$ cat config.mk
export PLATFORM = ihp-sg13g2
export DESIGN_NAME = mc_maindec
export DESIGN_NICKNAME = d
export VERILOG_FILES = /design/src/rtl/mc_maindec_pkg.sv /design/src/rtl/mc_maindec_opclass_dec.sv /design/src/rtl/mc_maindec.sv
export SDC_FILE = /design/constraint.sdc
export NUM_CORES = 1
export LEC_CHECK = 0
export BUFFER_PORTS_ARGS = -buffer_cell sg13g2_buf_2
export CORE_ASPECT_RATIO = 0.9
export CORE_UTILIZATION = 50
export DETAILED_ROUTE_END_ITERATION = 8
export PLACE_DENSITY = 0.71
export SETUP_SLACK_MARGIN = 0.4
export SKIP_LAST_GASP = 1
export SYNTH_ARGS = -nofsm -noshare
export SYNTH_HDL_FRONTEND = slang
export SYNTH_SLANG_ARGS = --single-unit
export TNS_END_PERCENT = 5
$ cat constraint.sdc
create_clock -name clk -period 2.55 [get_ports clk]
set_input_delay 0.1275 -clock clk [delete_from_list [all_inputs] [get_ports clk]]
set_output_delay 0.1275 -clock clk [all_outputs]
set_load 0.02 [all_outputs]
$ cat src/rtl/mc_maindec_pkg.sv
// Shared types and constants for the multi-cycle main decoder.
// Contents: FSM state enum, opcode-class enum, opcode match patterns (value/mask pairs,
// mask bit 0 = don't care), ALUOp encodings and the opcode match helper.
package mc_maindec_pkg;

    typedef enum logic [2:0] {
        StFetch,
        StDecode,
        StExec,
        StMem,
        StWb
    } state_e;

    typedef enum logic [3:0] {
        OcNop,
        OcR,
        OcLdur,
        OcStur,
        OcCbz,
        OcCbnz,
        OcB,
        OcAddi,
        OcSubi
    } opclass_e;

    typedef struct packed {
        logic [10:0] val;
        logic [10:0] mask;
    } op_pat_t;

    // Base set
    localparam op_pat_t PatLdur  = '{val: 11'b11111000010, mask: 11'b11111111111};
    localparam op_pat_t PatStur  = '{val: 11'b11111000000, mask: 11'b11111111111};
    localparam op_pat_t PatCbz   = '{val: 11'b10110100000, mask: 11'b11111111000};
    localparam op_pat_t PatAdd   = '{val: 11'b10001011000, mask: 11'b11111111111};
    localparam op_pat_t PatSub   = '{val: 11'b11001011000, mask: 11'b11111111111};
    localparam op_pat_t PatAnd   = '{val: 11'b10001010000, mask: 11'b11111111111};
    localparam op_pat_t PatOrr   = '{val: 11'b10101010000, mask: 11'b11111111111};
    // Extended set
    localparam op_pat_t PatAddi  = '{val: 11'b10010001000, mask: 11'b11111111110};
    localparam op_pat_t PatSubi  = '{val: 11'b11010001000, mask: 11'b11111111110};
    localparam op_pat_t PatCbnz  = '{val: 11'b10110101000, mask: 11'b11111111000};
    localparam op_pat_t PatB     = '{val: 11'b00010100000, mask: 11'b11111100000};

    localparam logic [1:0] AluOpAdd   = 2'b00;
    localparam logic [1:0] AluOpPassB = 2'b01;
    localparam logic [1:0] AluOpFunct = 2'b10;

    localparam int unsigned WaitCntW = 8;

    function automatic logic op_match(input logic [10:0] op, input op_pat_t pat);
        return (op & pat.mask) == pat.val;
    endfunction

endpackage

$ cat src/rtl/mc_maindec_opclass_dec.sv
// Combinational opcode classifier.
// Ports: i_op (instruction[31:21]) -> o_opclass (decoded class, OcNop when unknown),
//        o_illegal (high when the opcode is not in the enabled instruction set).
// EXT_ISA=0 removes ADDI/SUBI/CBNZ/B from the legal set.
module mc_maindec_opclass_dec
    import mc_maindec_pkg::*;
#(
    parameter int unsigned EXT_ISA = 1
) (
    input  logic [10:0] i_op,
    output opclass_e    o_opclass,
    output logic        o_illegal
);

    localparam bit ExtEn = (EXT_ISA != 0);

    opclass_e w_class;

    always_comb begin
        w_class = OcNop;
        if (op_match(i_op, PatLdur)) begin
            w_class = OcLdur;
        end else if (op_match(i_op, PatStur)) begin
            w_class = OcStur;
        end else if (op_match(i_op, PatCbz)) begin
            w_class = OcCbz;
        end else if (op_match(i_op, PatAdd) || op_match(i_op, PatSub) ||
                     op_match(i_op, PatAnd) || op_match(i_op, PatOrr)) begin
            w_class = OcR;
        end else if (ExtEn && op_match(i_op, PatAddi)) begin
            w_class = OcAddi;
        end else if (ExtEn && op_match(i_op, PatSubi)) begin
            w_class = OcSubi;
        end else if (ExtEn && op_match(i_op, PatCbnz)) begin
            w_class = OcCbnz;
        end else if (ExtEn && op_match(i_op, PatB)) begin
            w_class = OcB;
        end
    end

    assign o_opclass = w_class;
    assign o_illegal = (w_class == OcNop);

endmodule

$ cat src/rtl/mc_maindec.sv
// Multi-cycle main decoder: FETCH -> DECODE -> EXEC -> (MEM) -> (WB) -> FETCH.
// Inputs : clk, reset (async active-low), instr_valid (FETCH only), Op (DECODE only),
//          mem_ready (MEM only).
// Outputs: IRWrite/PCWrite, datapath controls, BranchNZ/UncondBranch, ALUOp (zero-extended
//          to ALUOP_W), busy (not FETCH), illegal/mem_err (one-cycle pulses in the following
//          FETCH cycle).
module mc_maindec
    import mc_maindec_pkg::*;
#(
    parameter int unsigned EXT_ISA     = 1,
    parameter int unsigned MEM_TIMEOUT = 15,
    parameter int unsigned ALUOP_W     = 2
) (
    input  logic               clk,
    input  logic               reset,
    input  logic               instr_valid,
    input  logic [10:0]        Op,
    input  logic               mem_ready,
    output logic               IRWrite,
    output logic               PCWrite,
    output logic               Reg2Loc,
    output logic               ALUSrc,
    output logic               MemtoReg,
    output logic               RegWrite,
    output logic               MemRead,
    output logic               MemWrite,
    output logic               Branch,
    output logic               BranchNZ,
    output logic               UncondBranch,
    output logic [ALUOP_W-1:0] ALUOp,
    output logic               busy,
    output logic               illegal,
    output logic               mem_err
);

    // Last MEM cycle index allowed before the access is abandoned.
    localparam logic [WaitCntW-1:0] WaitLast = WaitCntW'(MEM_TIMEOUT - 1);

    state_e              r_state, w_state_d;
    opclass_e            r_opclass, w_opclass_d, w_dec_class;
    logic                w_dec_illegal;
    logic [WaitCntW-1:0] r_wait_cnt, w_wait_cnt_d;
    logic                r_illegal, w_illegal_d;
    logic                r_mem_err, w_mem_err_d;
    logic [1:0]          w_aluop;
    logic                w_is_ld;

    mc_maindec_opclass_dec #(
        .EXT_ISA (EXT_ISA)
    ) u_opclass_dec (
        .i_op      (Op),
        .o_opclass (w_dec_class),
        .o_illegal (w_dec_illegal)
    );

    always_ff @(posedge clk or negedge reset) begin
        if (!reset) begin
            r_state    <= StFetch;
            r_opclass  <= OcNop;
            r_wait_cnt <= '0;
            r_illegal  <= 1'b0;
            r_mem_err  <= 1'b0;
        end else begin
            r_state    <= w_state_d;
            r_opclass  <= w_opclass_d;
            r_wait_cnt <= w_wait_cnt_d;
            r_illegal  <= w_illegal_d;
            r_mem_err  <= w_mem_err_d;
        end
    end

    assign w_is_ld = (r_opclass == OcLdur);

    always_comb begin
        w_state_d    = r_state;
        w_opclass_d  = r_opclass;
        w_wait_cnt_d = r_wait_cnt;
        w_illegal_d  = 1'b0;
        w_mem_err_d  = 1'b0;
        IRWrite      = 1'b0;
        PCWrite      = 1'b0;
        Reg2Loc      = 1'b0;
        ALUSrc       = 1'b0;
        MemtoReg     = 1'b0;
        RegWrite     = 1'b0;
        MemRead      = 1'b0;
        MemWrite     = 1'b0;
        Branch       = 1'b0;
        BranchNZ     = 1'b0;
        UncondBranch = 1'b0;
        w_aluop      = AluOpAdd;
        busy         = 1'b0;
        // Outputs are forced low while reset is held, independent of any clock edge.
        if (reset) begin
            unique case (r_state)
                StFetch: begin
                    if (instr_valid) begin
                        IRWrite   = 1'b1;
                        PCWrite   = 1'b1;
                        w_state_d = StDecode;
                    end
                end
                StDecode: begin
                    busy        = 1'b1;
                    w_opclass_d = w_dec_class;
                    if (w_dec_illegal) begin
                        w_illegal_d = 1'b1;
                        w_state_d   = StFetch;
                    end else begin
                        w_state_d = StExec;
                    end
                end
                StExec: begin
                    busy      = 1'b1;
                    w_state_d = StFetch;
                    case (r_opclass)
                        OcR: begin
                            w_aluop   = AluOpFunct;
                            w_state_d = StWb;
                        end
                        OcAddi: begin
                            ALUSrc    = 1'b1;
                            w_state_d = StWb;
                        end
                        OcSubi: begin
                            ALUSrc    = 1'b1;
                            w_aluop   = AluOpFunct;
                            w_state_d = StWb;
                        end
                        OcLdur, OcStur: begin
                            ALUSrc       = 1'b1;
                            Reg2Loc      = (r_opclass == OcStur);
                            w_wait_cnt_d = '0;
                            w_state_d    = StMem;
                        end
                        OcCbz, OcCbnz: begin
                            Reg2Loc  = 1'b1;
                            Branch   = 1'b1;
                            BranchNZ = (r_opclass == OcCbnz);
                            w_aluop  = AluOpPassB;
                        end
                        OcB: UncondBranch = 1'b1;
                        default: ;
                    endcase
                end
                StMem: begin
                    busy     = 1'b1;
                    ALUSrc   = 1'b1;
                    MemRead  = w_is_ld;
                    MemWrite = !w_is_ld;
                    Reg2Loc  = !w_is_ld;
                    // mem_ready wins over the timeout on the final wait cycle.
                    if (mem_ready) begin
                        w_state_d = w_is_ld ? StWb : StFetch;
                    end else if (r_wait_cnt == WaitLast) begin
                        w_mem_err_d = 1'b1;
                        w_state_d   = StFetch;
                    end else begin
                        w_wait_cnt_d = r_wait_cnt + 1'b1;
                    end
                end
                StWb: begin
                    busy      = 1'b1;
                    RegWrite  = 1'b1;
                    MemtoReg  = w_is_ld;
                    w_state_d = StFetch;
                end
                default: w_state_d = StFetch;
            endcase
        end
    end

    assign ALUOp   = ALUOP_W'(w_aluop);
    assign illegal = r_illegal;
    assign mem_err = r_mem_err;

endmodule

$ cat ihp-sg13g2_excerpts/config.mk
# Excerpt of ihp-sg13g2/config.mk
# The design's config.mk overrides what is set with ?=.
export DONT_USE_CELLS += \
sg13g2_lgcp_1 \
sg13g2_sighold \
sg13g2_slgcp_1 \
sg13g2_dfrbp_2
export IO_PLACER_V ?= Metal2
export IO_PLACER_H ?= Metal3
export MIN_ROUTING_LAYER    ?= Metal2
export MAX_ROUTING_LAYER    ?= Metal5
$ cat ihp-sg13g2_excerpts/tech.lef
# Excerpt of ihp-sg13g2/lef/sg13g2_tech.lef
LAYER Metal1
  TYPE ROUTING ;
  DIRECTION HORIZONTAL ;
  PITCH 0.42 ;
  WIDTH 0.16 ;
END Metal1
LAYER Metal2
  TYPE ROUTING ;
  DIRECTION VERTICAL ;
  PITCH 0.48 ;
  WIDTH 0.20 ;
END Metal2
LAYER Metal3
  TYPE ROUTING ;
  DIRECTION HORIZONTAL ;
  PITCH 0.42 ;
  WIDTH 0.20 ;
END Metal3
LAYER Metal4
  TYPE ROUTING ;
  DIRECTION VERTICAL ;
  PITCH 0.48 ;
  WIDTH 0.20 ;
END Metal4
LAYER Metal5
  TYPE ROUTING ;
  DIRECTION HORIZONTAL ;
  PITCH 0.42 ;
  WIDTH 0.20 ;
END Metal5
# Excerpt of ihp-sg13g2/lef/sg13g2_stdcell.lef
SITE CoreSite
  CLASS CORE ;
  SIZE 0.48 BY 3.78 ;
END CoreSite
$ cat ihp-sg13g2_excerpts/setRC.tcl
# Excerpt of ihp-sg13g2/setRC.tcl
# Resistance in kohm and capacitance in pF, per um of wire. Final timing uses extracted values instead.
set_layer_rc -layer Metal2 -resistance 2.53519E-03 -capacitance 1.69121E-04
set_layer_rc -layer Metal3 -resistance 1.54329E-03 -capacitance 1.82832E-04
set_layer_rc -layer Metal4 -resistance 6.31424E-04 -capacitance 1.66454E-04
set_layer_rc -layer Metal5 -resistance 6.84051E-04 -capacitance 8.57431E-05
set_wire_rc -signal -resistance 2.07259E-03 -capacitance 1.73072E-04
set_wire_rc -clock -resistance 2.48603E-03 -capacitance 1.44812E-04
$ cat ihp-sg13g2_excerpts/cells.lib
/* An excerpt, not the whole library; the values are those that the flow read. It holds, for a
   selection of cell families, the type with the most total area after synthesis of the first run.
   Some cells of the worst setup path after layout of the first run are included. Some of that
   path's arcs have their delay table, with only the index points near the path's slews and loads.
   Everything else is left out. */
/* ihp-sg13g2/lib/sg13g2_stdcell_typ_1p20V_25C.lib */
library (sg13g2_stdcell_typ_1p20V_25C) {
  delay_model : table_lookup;
  capacitive_load_unit (1,pf);
  leakage_power_unit : "1pW";
  time_unit : "1ns";
  voltage_unit : "1V";
  input_threshold_pct_fall : 50;
  input_threshold_pct_rise : 50;
  nom_temperature : 25;
  nom_voltage : 1.2;
  output_threshold_pct_fall : 50;
  output_threshold_pct_rise : 50;
  slew_lower_threshold_pct_fall : 20;
  slew_lower_threshold_pct_rise : 20;
  slew_upper_threshold_pct_fall : 80;
  slew_upper_threshold_pct_rise : 80;
  operating_conditions (sg13g2_stdcell_typ_1p20V_25C) {
    process : 1;
    temperature : 25;
    voltage : 1.2;
  }
  lu_table_template (TIMING_DELAY_7x7ds1) {
    variable_1 : input_net_transition;
    variable_2 : total_output_net_capacitance;
  }
  cell (sg13g2_a21oi_1) {
    area : 9.072;
    cell_leakage_power : 114.477;
    pin (Y) {
      direction : "output";
      function : "!((A1*A2)+B1)";
    }
    pin (A1) {
      direction : "input";
      capacitance : 0.00301392;
      rise_capacitance : 0.00298592;
      fall_capacitance : 0.00304192;
    }
    pin (A2) {
      direction : "input";
      capacitance : 0.00304949;
      rise_capacitance : 0.00309582;
      fall_capacitance : 0.00300316;
    }
    pin (B1) {
      direction : "input";
      capacitance : 0.00287829;
      rise_capacitance : 0.0029488;
      fall_capacitance : 0.00280779;
    }
  }
  cell (sg13g2_buf_1) {
    area : 7.2576;
    pin (X) {
      direction : "output";
      function : "A";
      timing () {
        related_pin : "A";
        timing_sense : positive_unate;
        timing_type : combinational;
        cell_rise (TIMING_DELAY_7x7ds1) {
          index_1 ("0.0186, 0.0966");
          index_2 ("0.0234, 0.039");
          values ( \
            "0.115315, 0.158891", \
            "0.149228, 0.192875" \
          );
        }
      }
    }
    pin (A) {
      direction : "input";
      capacitance : 0.00226339;
      rise_capacitance : 0.00229273;
      fall_capacitance : 0.00223405;
    }
  }
  cell (sg13g2_dfrbpq_1) {
    area : 48.9888;
    cell_leakage_power : 510.516;
    pin (Q) {
      direction : "output";
      function : "IQ";
      timing () {
        related_pin : "CLK";
        timing_sense : non_unate;
        timing_type : rising_edge;
        cell_rise (TIMING_DELAY_7x7ds1) {
          index_1 ("0.0186, 0.0966");
          index_2 ("0.001, 0.0234");
          values ( \
            "0.156312, 0.221556", \
            "0.193883, 0.259702" \
          );
        }
      }
    }
    pin (CLK) {
      direction : "input";
      capacitance : 0.00276968;
      rise_capacitance : 0.00296935;
      fall_capacitance : 0.00253673;
    }
    pin (D) {
      direction : "input";
      capacitance : 0.00141962;
      rise_capacitance : 0.00140953;
      fall_capacitance : 0.00142972;
    }
    pin (RESET_B) {
      direction : "input";
      capacitance : 0.00508666;
      rise_capacitance : 0.00509659;
      fall_capacitance : 0.00507838;
    }
    ff (IQ,IQN) {
      clear : "RESET_B'";
      clocked_on : "CLK";
      next_state : "D";
    }
  }
  cell (sg13g2_nand2_1) {
    area : 7.2576;
    pin (Y) {
      direction : "output";
      function : "!(A*B)";
      timing () {
        related_pin : "B";
        timing_sense : negative_unate;
        timing_type : combinational;
        cell_fall (TIMING_DELAY_7x7ds1) {
          index_1 ("0.0186, 0.0966, 0.174");
          index_2 ("0.001, 0.0234");
          values ( \
            "0.0350609, 0.128175", \
            "0.0596944, 0.16506", \
            "0.0739712, 0.196359" \
          );
        }
      }
    }
    pin (A) {
      direction : "input";
      capacitance : 0.00288593;
      rise_capacitance : 0.00292764;
      fall_capacitance : 0.00284422;
    }
    pin (B) {
      direction : "input";
      capacitance : 0.00297812;
      rise_capacitance : 0.00309603;
      fall_capacitance : 0.0028602;
    }
  }
  cell (sg13g2_nand2b_1) {
    area : 9.072;
    cell_leakage_power : 128.618;
    pin (Y) {
      direction : "output";
      function : "!(!A_N*B)";
    }
    pin (A_N) {
      direction : "input";
      capacitance : 0.00224218;
      rise_capacitance : 0.0022721;
      fall_capacitance : 0.00221226;
    }
    pin (B) {
      direction : "input";
      capacitance : 0.00302537;
      rise_capacitance : 0.00314371;
      fall_capacitance : 0.00290704;
    }
  }
  cell (sg13g2_nor2_1) {
    area : 7.2576;
    cell_leakage_power : 82.9235;
    pin (Y) {
      direction : "output";
      function : "!(A+B)";
    }
    pin (A) {
      direction : "input";
      capacitance : 0.00304068;
      rise_capacitance : 0.00301218;
      fall_capacitance : 0.00306918;
    }
    pin (B) {
      direction : "input";
      capacitance : 0.00291906;
      rise_capacitance : 0.00299277;
      fall_capacitance : 0.00284534;
    }
  }
  cell (sg13g2_nor2b_2) {
    area : 12.7008;
    pin (Y) {
      direction : "output";
      function : "!(A+!B_N)";
      timing () {
        related_pin : "B_N";
        timing_sense : positive_unate;
        timing_type : combinational;
        cell_rise (TIMING_DELAY_7x7ds1) {
          index_1 ("0.0966, 0.174, 0.3294");
          index_2 ("0.001, 0.0468");
          values ( \
            "0.116584, 0.252127", \
            "0.14183, 0.278166", \
            "0.178896, 0.316831" \
          );
        }
      }
    }
    pin (A) {
      direction : "input";
      capacitance : 0.00567165;
      rise_capacitance : 0.00582798;
      fall_capacitance : 0.00551533;
    }
    pin (B_N) {
      direction : "input";
      capacitance : 0.00268047;
      rise_capacitance : 0.00272502;
      fall_capacitance : 0.00263592;
    }
  }
  cell (sg13g2_o21ai_1) {
    area : 9.072;
    cell_leakage_power : 126.64;
    pin (Y) {
      direction : "output";
      function : "!((A1+A2)*B1)";
    }
    pin (A1) {
      direction : "input";
      capacitance : 0.00337155;
      rise_capacitance : 0.00346418;
      fall_capacitance : 0.00327892;
    }
    pin (A2) {
      direction : "input";
      capacitance : 0.0033406;
      rise_capacitance : 0.00352754;
      fall_capacitance : 0.00315366;
    }
    pin (B1) {
      direction : "input";
      capacitance : 0.00320963;
      rise_capacitance : 0.00329962;
      fall_capacitance : 0.00311964;
    }
  }
}
Word-level counts from Yosys, hierarchy flattened
Index checks and enable logic that the tools add are counted.

Register bits after elaboration: 17. Input port bits: 15. Output and inout port bits: 16. Logic and storage cells: 108.

Add/sub/neg operators: 1. Eq/ne operators: 29. Mux-type cells: 57. Reductions and logical operators: 16.

Operators by type and width (count): $eq 11x11->1 const B (6); $mux 1 (32); $mux 4 (7); $mux 8 (3); $eq 10x10->1 const B (2); $eq 4x3->1 const B (4); $eq 8x8->1 const B (2); $pmux 8 s2 (1); $mux 3 (5); $pmux 3 s4 (1); $add 8x1->8 const B (1); $eq 4x2->1 const B (2); $eq 8x4->1 const B (1); $ne 2x2->1 const B (4); $reduce_or 4->1 (2); $eq 3x2->1 const B (2); $eq 6x3->1 const B (1); $mux 2 (3); $pmux 1 s2 (3); $pmux 3 s2 (1); $reduce_or 2->1 (3); $reduce_and 5->1 (1); $eq 4x1->1 const B (1); $eq 4x4->1 const B (1); other kinds (12) (14).

Longest topological paths before layout
Gate-level depths: netlist of the first run.

Word-level depth: 13. Mapped depth: 7. Gate-level depth less buffers: 5.

Cells and area by module
A second synthesis of the first run with hierarchy kept.

Cells, all modules: 178. Area total of the unflattened synthesis: 2425.7 um2.

By module, submodules not included: mc_maindec (times used 1, cells an instance 142, area each 2082.8 um2, seq. area each 832.8 um2); mc_maindec_opclass_dec (times used 1, cells an instance 36, area each 342.9 um2, seq. area each 0.0 um2).

Least setup slack after synthesis of the first run
Ideal clock, no wire load.

Path kind: register -> output. Start point: register r_state[1]. End point: output BranchNZ. Arrival time: 1109 ps. Data required time: 2423 ps. Path slack: 1313 ps. Stages on the path, launching flop included: 6. Buffers on the path: 1. Path through: dfrbpq_1 -> buf_8 -> nor2b_2 -> nand2_1 -> nor4_1 -> and2_1.

Word-level cells in the longest chain between the ends: 3.

Ends and longest elaborated chain: start: declaration (RTL line mc_maindec.sv:39) `state_e r_state, w_state_d;`; start signal: assignment (RTL line mc_maindec.sv:58) `r_state <= StFetch;`; start signal: assignment (RTL line mc_maindec.sv:64) `r_state <= w_state_d;`; $eq 3x2->1 (RTL line mc_maindec.sv:95) `unique case (r_state)`; $mux 1 (RTL line mc_maindec.sv:95); $mux 1 (RTL line mc_maindec.sv:94) `if (reset) begin`; end: declaration (RTL line mc_maindec.sv:28) `output logic BranchNZ,`.

Every way passes these cells.

Worst setup path after layout of the first run
Same ends and word-level chain as after synthesis.

Use of the excerpt's cells after synthesis of the first run
Cells by type: dfrbpq_1 (count 17, total area 832.8 um2); nor2_1 (count 21, total area 152.4 um2); o21ai_1 (count 15, total area 136.1 um2); a21oi_1 (count 12, total area 108.9 um2); nand2b_1 (count 10, total area 90.7 um2); nand2_1 (count 12, total area 87.1 um2); buf_1 (count 5, total area 36.3 um2); nor2b_2 (count 1, total area 12.7 um2); other types (19) (count 80, total area 839.9 um2); total (count 173, total area 2296.8 um2).

Cell delays on the worst setup path of the routed design of the first run
Extracted parasitics: loads include the wires, and delays are computed at the effective capacitance, not at the whole load.

Path kind: register -> output. Launch clock arrival: 0.1812 ns.

Arc by arc: dfrbpq_1 (timing arc CLK to Q, transitions rise to rise, wire delay to the input 0.0000 ns, input slew 0.0386 ns, load 0.0068 pF, arc delay 0.1827 ns, arrival at the output 0.3639 ns); buf_1 (timing arc A to X, transitions rise to rise, wire delay to the input 0.0000 ns, input slew 0.0378 ns, load 0.0331 pF, arc delay 0.1506 ns, arrival at the output 0.5146 ns); nor2b_2 (timing arc B_N to Y, transitions rise to rise, wire delay to the input 0.0001 ns, input slew 0.1402 ns, load 0.0158 pF, arc delay 0.1747 ns, arrival at the output 0.6893 ns); nand2_1 (timing arc B to Y, transitions rise to fall, wire delay to the input 0.0001 ns, input slew 0.0894 ns, load 0.0085 pF, arc delay 0.0923 ns, arrival at the output 0.7817 ns); nor4_1 (timing arc C to Y, transitions fall to rise, wire delay to the input 0.0001 ns, input slew 0.0801 ns, load 0.0138 pF, arc delay 0.2699 ns, arrival at the output 1.0517 ns); and2_1 (timing arc B to X, transitions rise to rise, wire delay to the input 0.0001 ns, input slew 0.2806 ns, load 0.0044 pF, arc delay 0.1548 ns, arrival at the output 1.2066 ns); buf_2 (timing arc A to X, transitions rise to rise, wire delay to the input 0.0000 ns, input slew 0.0377 ns, load 0.0242 pF, arc delay 0.1007 ns, arrival at the output 1.3074 ns).

Arrival time: 1.3077 ns. Data required time: 2.4225 ns. Path slack: 1.1148 ns.

==> run_results.csv, run 1 <==
group,metric,value,unit
sta,tightest_slew,0.281,ns
logic_synthesis,yosysWarnings,1,
drt,via_per_inst,6.22,
global_routing,grt_max_degree,9,
setup_path,cp_cell_sequence,"buf_1 -> nor2b_2 -> nand2_1 -> nor4_1 -> and2_1 -> buf_2",
drt,first_iter_violations,44,
logic_synthesis,synth_area_leaders,"dfrbpq_1 (36%), nor2_1 (6.6%), o21ai_1 (5.9%)",
logic_synthesis,netlist_area,2300,um2
placement,hpwl,3730,um
pwr,combPwrFrac,0.105,
setup_path,arrival,1.31,ns
clock_tree,clock-sinks,17,
sta,fmax,697,MHz
worst_hold_path,hp-class,"in2reg",
setup_path,cp_slowest_cell,"nor4_1",
setup_path,timing.critical_path.buf_inv,2,
drt,wirelength,4600,um
layout,antenna_cells,0,
setup_path,crit_path_start,"r_state[1]",
placement,port_buffers,30,
worst_hold_path,holdCritStartpoint,"mem_ready",
drt,wl_per_cell,21.8,um
floorplanning,nWellTaps,0,
sta,period_share,0.563,
clock_tree,path_clk_slew,0.04,ns
clock_tree,cts.root.buffer_cell,"buf_4",
logic_synthesis,yosys-top-cells-count,"nor2_1 (21), dfrbpq_1 (17), inv_1 (15), o21ai_1 (15)",
setup_path,max_stage_delay,0.27,ns
sta,skew,0.00176,ns
pwr,p_leak,114,nW
setup_path,cp_top_family,"simple AND/OR/NAND/NOR gates",
sta,maxSlewHeadroom,0.888,
layout,final_nets,225,
global_routing,grt_usage,0.0638,
logic_synthesis,synth_nets,188,
job,cap_violations,0,
layout,syn_to_final_growth,14.2,%
floorplanning,core,4300,um2
global_routing,grt_pass1_vias,1324,
logic_synthesis,synth_cells,173,
placement,placed_cells,203,
pwr,seq_power_share,0.650,
sta,period_needed,1.44,ns
sta,rsz0062_at_grt,"false",
layout,drive_above_1_share,0.180,
clock_tree,cts_buffers,5,
run_status,outcome,"completed",
floorplanning,rows,16,
sta,hold_viol_final,0,
setup_path,startpoint_type,"register",
sta,tns,0,ns
drt,drt_pre_antenna_iters,4,
setup_path,timing.rr.start,"r_state[1]",
clock_tree,insertion_delay,0.18,ns
global_routing,antenna_found_initial,0,
placement,gp_congestion,0.530,
pwr,p_int,0.000463,W
pwr,power,0.000567,W
setup_path,worst-path-max-fanout,8,
logic_synthesis,synthMostInstantiatedCell,"nor2_1",
clock_tree,cts_max_level,2,
sta,finalSetupViolCount,0,
clock_tree,cts_resized,0,
floorplanning,fp.dieW,106,um
pwr,p_sw,0.000104,W
logic_synthesis,synth.distinct_cells,27,
logic_synthesis,seq_area_frac_synth,0.363,
clock_tree,cts_tree,"built",
setup_path,r2r_slack,1.17,ns
setup_path,required,2.42,ns
sta,hold_ws,0.106,ns
pwr,power.density,216,nW/um2
logic_synthesis,yosysTopAreaCellShare,0.363,
clock_tree,clockBufferDepth,2,
drt,vias,1312,
global_routing,grt_pass1_wl,7420,um
logic_synthesis,synth-main-ff-cell,"dfrbpq_1",
setup_path,crit_path_end,"BranchNZ",
floorplanning,die_h,99.3,um
pwr,ir_drop,1.13,mV
layout,fill_cells,255,
setup_path,timing.rr.end,"r_wait_cnt[7]",
pwr,switching_share,0.184,
floorplanning,design.die.area,10600,um2
setup_path,path_class,"reg2out",
sta,drv_fanout,0,
global_routing,grt_overflow,0,
setup_path,cp.depth,6,
layout,design_area,2620,um2
floorplanning,start_util,0.535,
drt,ant_nets,0,
layout,instances_no_fill,211,
clock_tree,cts_hold_buf,0,
pwr,power_frac_clock,0.245,
logic_synthesis,avgSynthCellArea,13.3,um2
setup_path,r2r_cells,6,
floorplanning,io_pins,31,
drt,post-route-drc-count,0,
clock_tree,cts_setup_buffers,0,
sta,finalMaxSlewViolations,0,
placement,placed_area,2530,um2
logic_synthesis,yosys.area.top_type,"dfrbpq_1",
logic_synthesis,ys_ff_latch,17,
setup_path,end_kind,"output port",
[stage by stage]
step,setup WS (ns),utilization
floorplan,1.31,-
global placement,1.28,0.590
detailed placement,1.18,0.590
finish,1.11,0.611
CTS,1.11,0.611
global route,0.967,0.611
[cells by family after synthesis]
family | after synthesis | synth area share
AO/OA/AOI/OAI | 36 | 0.152
XOR/XNOR | 3 | 0.0190
buffers and inverters | 23 | 0.0758
flip-flops | 17 | 0.363
multiplexers | 4 | 0.0316
AND/OR/NAND/NOR | 90 | 0.359
[flip-flops by register name (all words and copies together) (netlist names)]
signal      flops
illegal         1
r_state         3
r_wait_cnt      8
r_opclass       4
mem_err         1
[power by group through the flow]
stage	clock, W	sequential, W	combinational, W
finish	0.000139	0.000369	0.0000597
CTS	0.000142	0.000368	0.0000595
global placement	0	0.000372	0.0000574
floorplan	0	0.000371	0.0000357
global route	0.000151	0.000369	0.0000665
detailed placement	0	0.000372	0.0000593
[final cells by class]
| type | instances | area, um2 | area share |
|---|---|---|---|
| Multi-Input combinational cell | 133 | 1290 | 0.492 |
| Sequential cell | 17 | 833 | 0.317 |
| Timing Repair Buffer | 38 | 330 | 0.126 |
| Inverter | 15 | 81.6 | 0.0311 |
| Clock buffer | 5 | 72.6 | 0.0277 |
| Clock inverter | 3 | 16.3 | 0.00622 |
[worst min-delay path by stage]
| stage | slack (ns) | endpoint | cells past startpoint |
|---|---|---|---|
| final | 0.11 | mem_err | 2 |
| after global routing | 0.10 | mem_err | 2 |
| after CTS | 0.10 | mem_err | 2 |
| after detailed placement | 0.29 | r_state[1] | 2 |
| after global placement | 0.29 | r_state[1] | 2 |
| after floorplan | 0.19 | mem_err | 1 |
[metal layers]
| layer | wire, um | GRT usage | part of all wire | vias to the layer above |
|---|---|---|---|---|
| Metal1 | - | - | - | 687 |
| Metal2 | 2140 | 0.148 | 0.47 | 580 |
| Metal3 | 2260 | 0.107 | 0.49 | 43 |
| Metal4 | 197 | 0.00515 | 0.043 | 2 |
| Metal5 | 2 | 0 | 0.00043 | - |
[placed cells by master, fill, tap and decap left out, drive strengths merged, types with 8 or more instances in the layout]
cell / count
buf: 43
nor2: 22
inv: 18
dfrbpq: 17
o21ai: 15
nand2: 12
a21oi: 12
nor4: 11
nand2b: 10
nor3: 8
Power figures use the tool's default switching activity.
==> run 2, diff against run 1 <==
Clock period 2.55 ns to 1.4 ns, I/O delays scaled along.
==> run_results.csv, run 2 (same netlist as run 1, synthesis figures left out) <==
group,metric,value,unit
run_status,outcome,"completed",
clock_tree,cts_buffers,5,
setup_path,worst-path-max-fanout,5,
floorplanning,fp.dieW,106,um
drt,drt_pre_antenna_iters,4,
setup_path,required,1.46,ns
layout,drive_above_1_share,0.236,
floorplanning,design.die.area,10600,um2
clock_tree,cts.root.buffer_cell,"buf_4",
layout,most-common-layout-cells,"buf_2 (30), buf_1 (22), nor2_1 (20)",
placement,port_buffers,30,
sta,period_share,0.778,
setup_path,cp_cell_sequence,"and2_1 -> nand4_1 -> buf_1 -> and4_2 -> buf_8 -> a22oi_1 -> o21ai_1",
setup_path,path_class,"reg2reg",
global_routing,grt_usage,0.0671,
worst_hold_path,hold_depth,2,
clock_tree,cts_tree,"built",
pwr,switching_share,0.190,
drt,wl_per_cell,20.9,um
layout,top_regs,"r_wait_cnt (8), r_opclass (4), r_state (3)",
sta,rsz0062_at_grt,"true",
floorplanning,rows,16,
sta,hold_viol_final,0,
floorplanning,nWellTaps,0,
drt,ant_nets,0,
worst_hold_path,hp-class,"in2reg",
layout,antenna_cells,0,
placement,hpwl,3540,um
setup_path,arrival,1.15,ns
drt,via_per_inst,6.23,
setup_path,startpoint_type,"register",
sta,finalSetupViolCount,0,
pwr,seq_power_share,0.626,
floorplanning,core,4300,um2
clock_tree,clockBufferDepth,2,
clock_tree,path_clk_slew,0.04,ns
sta,drv_fanout,0,
pwr,p_sw,0.000203,W
global_routing,antenna_found_initial,0,
setup_path,cp_slowest_cell,"dfrbpq_1",
pwr,power_frac_clock,0.240,
pwr,combPwrFrac,0.133,
floorplanning,start_util,0.535,
global_routing,grt_overflow,0,
layout,largest_reg_flops,8,
pwr,ir_drop,5.20,mV
sta,tightest_slew,0.252,ns
setup_path,r2r_cells,7,
layout,final_nets,243,
sta,skew,0.00492,ns
sta,tns,0,ns
pwr,p_leak,103,nW
setup_path,max_stage_delay,0.21,ns
pwr,p_int,0.000867,W
sta,maxSlewHeadroom,0.899,
placement,gp_congestion,0.495,
setup_path,end_kind,"register",
drt,wirelength,4780,um
floorplanning,io_pins,31,
floorplanning,die_h,99.3,um
sta,fmax,918,MHz
clock_tree,clock-sinks,17,
clock_tree,insertion_delay,0.18,ns
layout,syn_to_final_growth,26.3,%
drt,first_iter_violations,108,
sta,period_needed,1.09,ns
sta,hold_ws,0.0502,ns
sta,finalMaxSlewViolations,0,
global_routing,grt_pass1_wl,8040,um
layout,layout_commonest_cell,"buf_2",
clock_tree,cts_hold_buf,0,
job,cap_violations,0,
drt,post-route-drc-count,0,
clock_tree,cts_max_level,2,
global_routing,grt_pass1_vias,1332,
pwr,power.density,369,nW/um2
layout,largest_register,"r_wait_cnt",
global_routing,grt_max_degree,9,
drt,vias,1427,
## run 2: through the flow
| step | utilization | instance area (um2) | power (W) | std cells | worst slack, ns |
|---|---|---|---|---|---|
| 3_3_place_gp | 0.594 | 2550 | 0.000785 | 204 | 0.267 |
| 3_5_place_dp | 0.594 | 2550 | 0.000786 | 204 | 0.194 |
| 4_1_cts | 0.661 | 2840 | 0.00107 | 227 | 0.311 |
| 5_1_grt | 0.675 | 2900 | 0.00111 | 229 | 0.228 |
| 2_1_floorplan | - | 2310 | 0.000741 | 173 | 0.279 |
| 6_report | 0.675 | 2900 | 0.00107 | 229 | 0.311 |
## run 2: power groups by stage
| stage | Combinational [W] | Sequential [W] | Clock [W] |
|---|---|---|---|
| after floorplan | 0.0000656 | 0.000676 | 0 |
| after global placement | 0.000108 | 0.000676 | 0 |
| after detailed placement | 0.000110 | 0.000677 | 0 |
| after CTS | 0.000138 | 0.000671 | 0.000256 |
| after global routing | 0.000156 | 0.000672 | 0.000278 |
| final | 0.000143 | 0.000671 | 0.000257 |
## run 2: routing by layer
metal | global-route usage | wire (um) | up-vias
Metal1 | - | - | 725
Metal2 | 0.178 | 2420 | 630
Metal3 | 0.0992 | 2080 | 72
Metal4 | 0.000936 | 278 | 0
Metal5 | 0 | 0 | -
## run 2: timing repair
item | 4_1_cts | 5_1_grt
resized for setup | 11 | 7
setup buffers | 15 | 2
hold endpoints to repair | 0 | 0
pin swaps | 9 | 4
setup endpoints to repair | 29 | 30
## run 2: path summary, 6_finish.rpt
path | start | endpoint | slack (ns)
max in group asynchronous | reset | r_opclass[2] | 0.88
min | mem_ready | mem_err | 0.05
min reg2reg | r_wait_cnt[7] | r_wait_cnt[7] | 0.32
max reg2reg | r_wait_cnt[2] | r_wait_cnt[1] | 0.31
min in group asynchronous | reset | r_state[0] | 0.11
max | r_wait_cnt[2] | r_wait_cnt[1] | 0.31
## run 2: final cells by class
class,instances,area [um2]
clock buffer,5,72.6
sequential,17,836
multi-input combinational,133,1350
fill,221,1400
timing repair buffer,56,548
inverter,15,81.6
clock inverter,3,16.3
## run 2: critical path, delay by kind of cell (launching register included)
kind | cells | cell delay [ns]
flops | 1 | 0.21
buf+inv | 2 | 0.20
compound gates | 2 | 0.15
simple gates | 3 | 0.41
==> run 3, diff against run 2 <==
Clock period 1.4 ns to 1.1 ns, I/O delays scaled along.
==> run_results.csv, run 3 (same netlist as run 1, synthesis figures left out) <==
group,metric,value,unit
global_routing,grt_pass1_vias,1335,
drt,wirelength,4980,um
sta,finalMaxSlewViolations,0,
placement,hpwl,3730,um
sta,skew,0.00245,ns
setup_path,timing.rr.start,"r_wait_cnt[3]",
layout,layout_commonest_cell,"buf_2",
drt,via_per_inst,6.02,
global_routing,grt_max_degree,9,
drt,vias,1433,
setup_path,crit_path_start,"r_state[1]",
global_routing,grt_usage,0.0673,
floorplanning,nWellTaps,0,
clock_tree,path_clk_slew,0.04,ns
layout,most-common-layout-cells,"buf_2 (33), buf_1 (30), nor2_1 (20)",
clock_tree,cts.root.buffer_cell,"buf_4",
pwr,p_leak,102,nW
job,cap_violations,0,
worst_hold_path,holdCritStartpoint,"mem_ready",
floorplanning,die_h,99.3,um
pwr,power.density,462,nW/um2
placement,placed_cells,217,
clock_tree,insertion_delay,0.18,ns
clock_tree,cts_buffers,5,
layout,final_nets,252,
placement,gp_congestion,0.483,
drt,post-route-drc-count,0,
sta,hold_viol_final,0,
floorplanning,fp.dieW,106,um
drt,wl_per_cell,20.9,um
sta,tightest_slew,0.267,ns
sta,period_share,0.999,
drt,drt_pre_antenna_iters,4,
setup_path,path_common_cell,"buf_2",
sta,maxSlewHeadroom,0.893,
setup_path,startpoint_type,"register",
worst_hold_path,hp-class,"in2reg",
drt,wl_metal4,276,um
sta,drv_fanout,0,
setup_path,max_stage_delay,0.19,ns
setup_path,required,1.04,ns
pwr,ir_drop,6.26,mV
clock_tree,clock-sinks,17,
clock_tree,cts_tree,"built",
global_routing,antenna_found_initial,0,
global_routing,grt_overflow,0,
sta,period_needed,1.10,ns
floorplanning,design.die.area,10600,um2
layout,instances_no_fill,238,
floorplanning,core,4300,um2
clock_tree,clockBufferDepth,2,
run_status,outcome,"completed",
drt,wl_metal3,2120,um
clock_tree,cts_max_level,2,
layout,design_area,2910,um2
floorplanning,io_pins,31,
setup_path,cp_slowest_cell,"dfrbpq_2",
sta,finalSetupViolCount,0,
setup_path,cp_cell_sequence,"nor2b_2 -> buf_2 -> nand2_2 -> nor4_2 -> and2_1 -> buf_2",
layout,largest_reg_flops,8,
drt,wl_metal2,2580,um
floorplanning,rows,16,
layout,drive_above_1_share,0.227,
global_routing,grt_pass1_wl,7890,um
placement,port_buffers,30,
layout,antenna_cells,0,
sta,fmax,910,MHz
sta,rsz0062_at_grt,"true",
drt,first_iter_violations,86,
setup_path,arrival,1.04,ns
setup_path,worst-path-max-fanout,4,
setup_path,end_kind,"output port",
layout,largest_register,"r_wait_cnt",
setup_path,path_class,"reg2out",
layout,syn_to_final_growth,26.5,%
placement,placed_area,2650,um2
layout,top_regs,"r_wait_cnt (8), r_opclass (4), r_state (3)",
floorplanning,start_util,0.535,
drt,ant_nets,0,
## run 3: path summary, 6_finish.rpt
path	to	slack [ns]	cells past startpoint
max	BranchNZ	0.001	6
min	mem_err	0.04	2
max reg2reg	r_state[0]	0.001	6
min reg2reg	r_wait_cnt[7]	0.31	2
max in group asynchronous	r_wait_cnt[1]	0.52	3
min in group asynchronous	r_state[1]	0.09	1
## run 3: power by group
| group | switching (W) | total (W) | internal [W] |
|---|---|---|---|
| clock network | 0.000143 | 0.000318 | 0.000175 |
| registers | 0.0000132 | 0.000855 | 0.000842 |
| logic | 0.0000919 | 0.000170 | 0.0000779 |
| total | 0.000249 | 0.00134 | 0.00109 |
## run 3: area by class of cell
type	count	area [um2]
Clock inverter	3	16.3
Clock buffer	5	72.6
Fill cell	224	1390
Inverter	15	81.6
Timing Repair Buffer	65	564
Sequential cell	17	842
Multi-Input combinational cell	133	1330
## run 3: repair_timing
action,in CTS,in global routing
hold buffers,0,0
pin swaps,6,3
gates resized for setup,15,1
setup buffers,12,1
setup endpoints to repair,31,31
## run 3: per-stage QoR
stage / hold slack (ns) / utilization / power [W] / setup TNS, ns / worst slack (ns)
finish: 0.0353 / 0.677 / 0.00134 / 0 / 0.00111
global route: 0.0354 / 0.677 / 0.00139 / -0.627 / -0.0666
CTS: 0.0195 / 0.674 / 0.00135 / 0 / 0.0488
detailed placement: 0.218 / 0.616 / 0.00101 / -0.00396 / -0.00396
global placement: 0.216 / 0.616 / 0.00100 / 0 / 0.0439
floorplan: 0.114 / - / 0.000944 / 0 / 0.0132
## run 3: critical path: cells and delay by family (launching register included)
family / cells / cell delay (ns)
buf+inv: 2 / 0.20
flops: 1 / 0.19
simple gates: 4 / 0.48
## run 3: per-layer routing
layer | track usage | part of all wire
Metal2 | 0.179 | 0.52
Metal4 | 0 | 0.055
Metal3 | 0.0999 | 0.43
Metal5 | 0 | 0.00020
